<file path="src/rtl/frame_receiver_p.sv">
// frame_receiver_p: preamble hunter, SIGNAL field capture and x^7+x^4+1 data descrambler.
// Define RX_PARITY_CHECK_EN to abort frames whose SIGNAL parity fails.
module frame_receiver_p #(
  parameter int PRE_LEN = 12,
  parameter int LEN_W = 12,
  parameter int SIG_BITS = 24,
  parameter int HDR_BYTES = 5,
  parameter logic [6:0] SEED = 7'h7F
) (
  input  logic clk,
  input  logic reset,
  input  logic x,
  input  logic x_valid,
  input  logic [2:0] num_pads,
  output logic y,
  output logic y_valid,
  output logic sof,
  output logic eof,
  output logic [LEN_W-1:0] length,
  output logic [3:0] rate,
  output logic parity_err,
  output logic busy
);
  localparam int CW = LEN_W + 4;
  typedef enum logic [1:0] {HUNT, SIGNAL, DATA} state_t;
  state_t state, state_n;
  logic [PRE_LEN-1:0] pre, pre_n;
  logic [CW-1:0] bcnt, end_m1, frame_end;
  logic [6:0] s;
  logic fb, sig_last, short_frame, par_bad, eof_n;
  assign pre_n = {pre[PRE_LEN-2:0], x};
  assign fb = s[6] ^ s[3];
  assign sig_last = bcnt == CW'(SIG_BITS - 1);
  assign frame_end = (CW'(length) + CW'(HDR_BYTES) + CW'(num_pads)) << 3;
  assign short_frame = frame_end <= CW'(SIG_BITS);
  assign busy = state != HUNT;
`ifdef RX_PARITY_CHECK_EN
  logic par;
  always_ff @(posedge clk)
    if (reset || state != SIGNAL) par <= 1'b0;
    else if (x_valid) par <= par ^ x;
  assign par_bad = state == SIGNAL && bcnt == CW'(5 + LEN_W) && (par ^ x);
`else
  assign par_bad = 1'b0;
`endif
  always_comb begin
    state_n = state;
    eof_n = 1'b0;
    if (x_valid) begin
      if (state == HUNT) state_n = &pre_n ? SIGNAL : HUNT;
      else if (state == SIGNAL) state_n = (par_bad || (sig_last && short_frame)) ? HUNT : sig_last ? DATA : SIGNAL;
      else state_n = bcnt == end_m1 ? HUNT : DATA;
      eof_n = (state == SIGNAL && sig_last && short_frame && !par_bad) || (state == DATA && bcnt == end_m1);
    end
  end
  always_ff @(posedge clk) begin
    if (reset) begin
      state <= HUNT;
      pre <= '0;
      bcnt <= '0;
      end_m1 <= '0;
      s <= SEED;
      length <= '0;
      rate <= '0;
      y <= 1'b0;
      y_valid <= 1'b0;
      sof <= 1'b0;
      eof <= 1'b0;
      parity_err <= 1'b0;
    end else begin
      state <= state_n;
      y_valid <= x_valid && state != HUNT;
      y <= x_valid && state != HUNT && (state == DATA ? x ^ fb : x);
      sof <= x_valid && state == SIGNAL && bcnt == '0;
      eof <= eof_n;
      parity_err <= x_valid && par_bad;
      if (x_valid) begin
        if (state == HUNT) begin
          // cleared on lock so the register is already empty when the frame ends
          pre <= &pre_n ? '0 : pre_n;
          bcnt <= '0;
        end else begin
          bcnt <= bcnt + CW'(1);
          if (state == SIGNAL) begin
            if (bcnt < CW'(4)) rate <= {rate[2:0], x};
            if (bcnt >= CW'(5) && bcnt < CW'(5 + LEN_W)) length <= {length[LEN_W-2:0], x};
            if (sig_last) begin
              s <= SEED;
              end_m1 <= frame_end - CW'(1);
            end
          end else s <= {s[5:0], fb};
        end
      end
    end
  end
endmodule

</file>
<file path="config.mk">
export PLATFORM = ihp-sg13g2
export DESIGN_NAME = frame_receiver_p
export DESIGN_NICKNAME = d
export VERILOG_FILES = /design/src/rtl/frame_receiver_p.sv
export SDC_FILE = /design/constraint.sdc
export NUM_CORES = 1
export LEC_CHECK = 0
export ABC_AREA = 0
export BUFFER_PORTS_ARGS = -buffer_cell sg13g2_buf_4
export CAP_MARGIN = 40
export CORE_MARGIN = 17
export CORE_UTILIZATION = 35
export DETAILED_ROUTE_END_ITERATION = 12
export PLACE_DENSITY = 0.58
export SETUP_SLACK_MARGIN = 0.5
export SYNTH_ARGS = -nofsm -noshare
export SYNTH_HDL_FRONTEND = slang
export SYNTH_SLANG_ARGS = --single-unit
</file>
<file path="constraint.sdc">
create_clock -name clk -period 3.1 [get_ports clk]
set_input_delay 0.62 -clock clk [delete_from_list [all_inputs] [get_ports clk]]
set_output_delay 0.62 -clock clk [all_outputs]
set_load 0.05 [all_outputs]
</file>
# After elaboration in Yosys (flattened, before gate mapping)
# Index checks and enable logic that the tools add are counted.
# word_totals
reg_bits,72
inputBits,7
out_inout_bits,22
word_cells,59
# classes
add_sub_neg,4
magnitude_cmp,4
n_eq_ne,5
n_mux,11
bitwise,4
n_reduce_logical,20
# op_table
op,n
$add 16x1->16 const B,1
$eq 16x16->1,1
$eq 16x5->1 const B,1
$ge 16x3->1 const B,1
$le 16x5->1 const B,1
$logic_not 16->1,1
$lt 16x3->1 const B,1
$lt 16x5->1 const B,1
$mux 16,1
$sub 16x1->16 const B,1
$mux 7,2
$add 12x3->13 const B,1
$add 13x3->13,1
$reduce_and 12->1,1
$reduce_and 4->1,3
$mux 11,1
$mux 2,5
$logic_and 1x1->1,9
$reduce_and 3->1,1
$eq 2x1->1 const B,1
$eq 2x2->1 const B,1
$logic_not 2->1,1
$mux 1,2
$ne 2x2->1 const B,1
other kinds (6),8

# Longest topological paths before layout
# depth
word_depth,7
mapped_depth,8
ltp_nobuf,6

# Worst setup path before layout
# No wires, ideal clock.
# synth_path
path_type,input to register
from,input port reset
to,register bcnt[10]
setup_time_ns,0.129
arrival_time_ns,1.416
required_ns,2.971
path_slack_ns,1.555
stages,7
n_path_buf,2
cell_sequence,buf_1 > inv_1 > nand3_1 > buf_1 > inv_1 > nand3_1 > o21ai_1
# synth_rtl
item,line,source
"start, declared",11,"input logic reset,"
"end signal, assigned",83,bcnt <= bcnt + CW'(1);
"end, declared",28,"logic [CW-1:0] bcnt, end_m1, frame_end;"

# Worst setup path in the final report
# layout_path
from,register bcnt[0]
to,register end_m1[5]
# layout_via
elab_chain_len,2
# layout_rtl
item,line,source
$eq 16x5->1,33,assign sig_last = bcnt == CW'(SIG_BITS - 1);
$reduce_and 4->1 (no source line),n/a,
"end signal, assigned",89,end_m1 <= frame_end - CW'(1);
"end, declared",28,
# No other way between the ends.
# A chain may end at the register's enable or synchronous reset.

==> results by group <==
Setup path
  • Endpoint class of the critical path: flip-flop
  • Worst R2R End: end_m1[5]
  • Critical path class: flip-flop to flip-flop
  • Worst r2r src: bcnt[0]
  • Internal reg-to-reg setup slack: 1.33 ns
  • R2R depth: 8
  • Critical path peak fanout: 8
  • Arrival @ worst endpoint: 1.95 ns
  • CP required: 3.27 ns
  • Startpoint types: flip-flop

Floorplan
  • Initial cell density of the core: 0.361
  • Die Wd: 174 microns
  • I/O pin cnt: 29
  • Site Rows: 36
  • Die height: 174 microns
  • Die area: 0.0303 sq mm
  • Core area: 0.0190 sq mm
  • Tapcells: 0

Power
  • Leakage power: 699 nW
  • VDD IR max: 5980 uV
  • Pwr dens: 277 mW/mm^2

Synth
  • Synth top area share: 0.499
  • Synth area leaders: dfrbpq_1, o21ai_1, a21oi_1
  • Syn Inst Count: 430
  • Synth unique cells: 32
  • Ys flop type: dfrbpq_1
  • Post-synth top cells: dfrbpq_1, o21ai_1, a21oi_1, nand2_1, nor2_1
  • Yosys top cell by area: dfrbpq_1
  • #FFs+latches synth: 70
  • Syn_area_per_cell: 16.0 sq um
  • Most common cell in the netlist: dfrbpq_1
  • Synthesized cell area: 0.00687 sq mm
  • YS warnings: 1
  • Post-synthesis sequential area ratio: 0.499

GRT
  • First-pass GRT wire length: 20.2 mm
  • Global route overflow: 0
  • Metal3 usage: 0.0875
  • Metal4 Use GR: 0.000446
  • GRT busiest layer: Metal2
  • Metal2 Use GR: 0.150
  • Initial antenna violation count: 0
  • Vias in the first global route: 3,238
  • Largest net degree at the start of global routing: 17
  • GRT Util Overall: 0.0575

Clock network
  • Post-CTS Setup Bufs: 0
  • Num Clock Sinks: 70
  • CTS tree: built
  • Cell at the root of the clock tree: buf_8
  • Num CTS Buffers: 17
  • Worst skew pair latency: 0.30 ns
  • Clock-pin slew on the worst setup and hold paths: 0.03 ns
  • Hold_buf cts: 0
  • Post_cts resized: 0
  • H-tree depth: 4
  • Max Root-Sink Buffers: 2

Timing
  • Slew margin rel.: 0.778
  • Final setup violation count: 0
  • Final Hold Viols: 0
  • Measured slew at the worst slew-check pin: 0.557 ns
  • Final Max Tran Viols: 0
  • Fmax: 564 MHz
  • Fin crit share: 0.572
  • Setup TNS: 0 ns
  • Final WS setup: 1.33 ns
  • Setup Skew: 0.00807 ns
  • Pins over their fanout limit: 1
  • Tmin final: 1.77 ns
  • RSZ-0062 raised after global routing: no

Layout
  • Layout cell share with drive strength beyond 1: 0.0886
  • Nets: 552
  • Post-layout util: 0.447
  • ANT cells: 0
  • Layout area overhead: 23.7%
  • Non-Filler Instances: 553

Worst hold path
  • WHS Endpoint: end_m1[11]
  • Hold_sp: end_m1[11]
  • WHS Path Cells: 2
  • Hold WC Path Type: flip-flop to flip-flop

Routing
  • Post-DRT Antenna Nets: 0
  • Metal3 WL: 5.15 mm
  • Metal2 Wirelength: 6.81 mm
  • DR pass1 iterations: 4
  • Metal4 Wirelength: 163 microns
  • Vias: 3,178
  • DR vias/cell: 5.75
  • DRC viols: 0
  • Wire length per cell: 21.9 microns
  • Drt total wl: 12.1 mm
  • Initial DRC Count: 144

Placement
  • Gpl congestion: 0.465
  • Buffers on Ports: 27
  • Dpl cells: 526
  • Pre-CTS setup slack: 1.22 ns
  • HPWL after DPL: 9.24 mm

Run status
  • Status: finished, violations left
  • Violated checks: fanout limit

Flow run
  • Max Cap Viol: 0
per-stage QoR:
step,total power (W),instance area [sq um],hold WS (ns)
after global placement,0.00126,7700,0.301
after floorplan,0.00125,7370,0.279
final,0.00236,8500,0.315
after global routing,0.00242,8500,0.330
after CTS,0.00237,8500,0.321
after detailed placement,0.00126,7700,0.313
cells in the final DEF (no fill, tap or decap), types with 2 or more instances in the layout:
cell type  synthesis  final
nor3_1             7      7
nand3b_1           4      4
mux2_1             5      5
or2_1              7      7
nand2_1           39     39
buf_4              2     27
nand4_1           10     10
and2_1            10     10
o21ai_1           53     53
or3_1              2      2
nand2b_1           6      6
and4_1             3      3
a221oi_1           5      5
xnor2_1            9      9
buf_16             0     16
and3_1             3      3
buf_1             18     25
a22oi_1           16     16
xor2_1            17     17
nor4_2             4      4
inv_1             28     38
tiehi              1     70
nor4_1             7      7
or4_1              2      2
nand3_1           13     13
a21oi_1           39     39
nor2_1            38     38
dfrbpq_1          70     70
a21o_1             4      4
cell families after synthesis:
logic type	count (synthesis)	synth area share
flops	70	0.499
mux	5	0.0132
compound gates	117	0.165
other cells	2	0.00211
simple gates	156	0.206
buf+inv	54	0.0597
xor+xnor	26	0.0549
worst max-delay path, stage by stage, from the launching register on:
cell and delay (ns):
dfrbpq_1 0.24, nand4_1 0.29, nand2b_1 0.21, nor4_2 0.30, buf_1 0.25, buf_1 0.20, nand2_1 0.08, o21ai_1 0.05
nor2_1 0.04
area by class of cell:
cell class / instances / area [sq um]
Clock buffer: 17 / 749
Clock inverter: 10 / 54.4
Fill cell: 1152 / 10500
Inverter: 28 / 152
Multi-Input combinational cell: 304 / 3020
Sequential cell: 70 / 3430
Tie cell: 71 / 515
Timing Repair Buffer: 53 / 582
report_power, final:
| part | internal, W | switching [W] |
|---|---|---|
| sequential | 0.00121 | 0.000000659 |
| combinational | 0.0000103 | 0.0000317 |
| clock | 0.000781 | 0.000320 |
| total | 0.00200 | 0.000353 |
per-layer routing:
layer   up-vias  part of all wire
Metal2     1412              0.56
Metal5        -           0.00025
Metal4        2             0.013
Metal3       47              0.42
Metal1     1717                 -
sequential cells by signal, indices dropped and copies added, names as in the netlist:
signal	cells
eof	1
length	12
sof	1
pre	11
rate	4
end_m1	14
bcnt	16
s	7
y	1
state	2
y_valid	1
worst max path at each step:
stage | startpoint | endpoint | slack (ns) | cells after the start
after global placement | x_valid | pre[2] | 1.30 | 8
after floorplan | reset | bcnt[10] | 1.55 | 7
final | bcnt[0] | end_m1[5] | 1.33 | 8
after global routing | bcnt[0] | end_m1[5] | 1.17 | 8
after detailed placement | reset | bcnt[11] | 1.22 | 8
after CTS | state[1] | busy | 1.31 | 3
(Power assumes the default switching activity.)
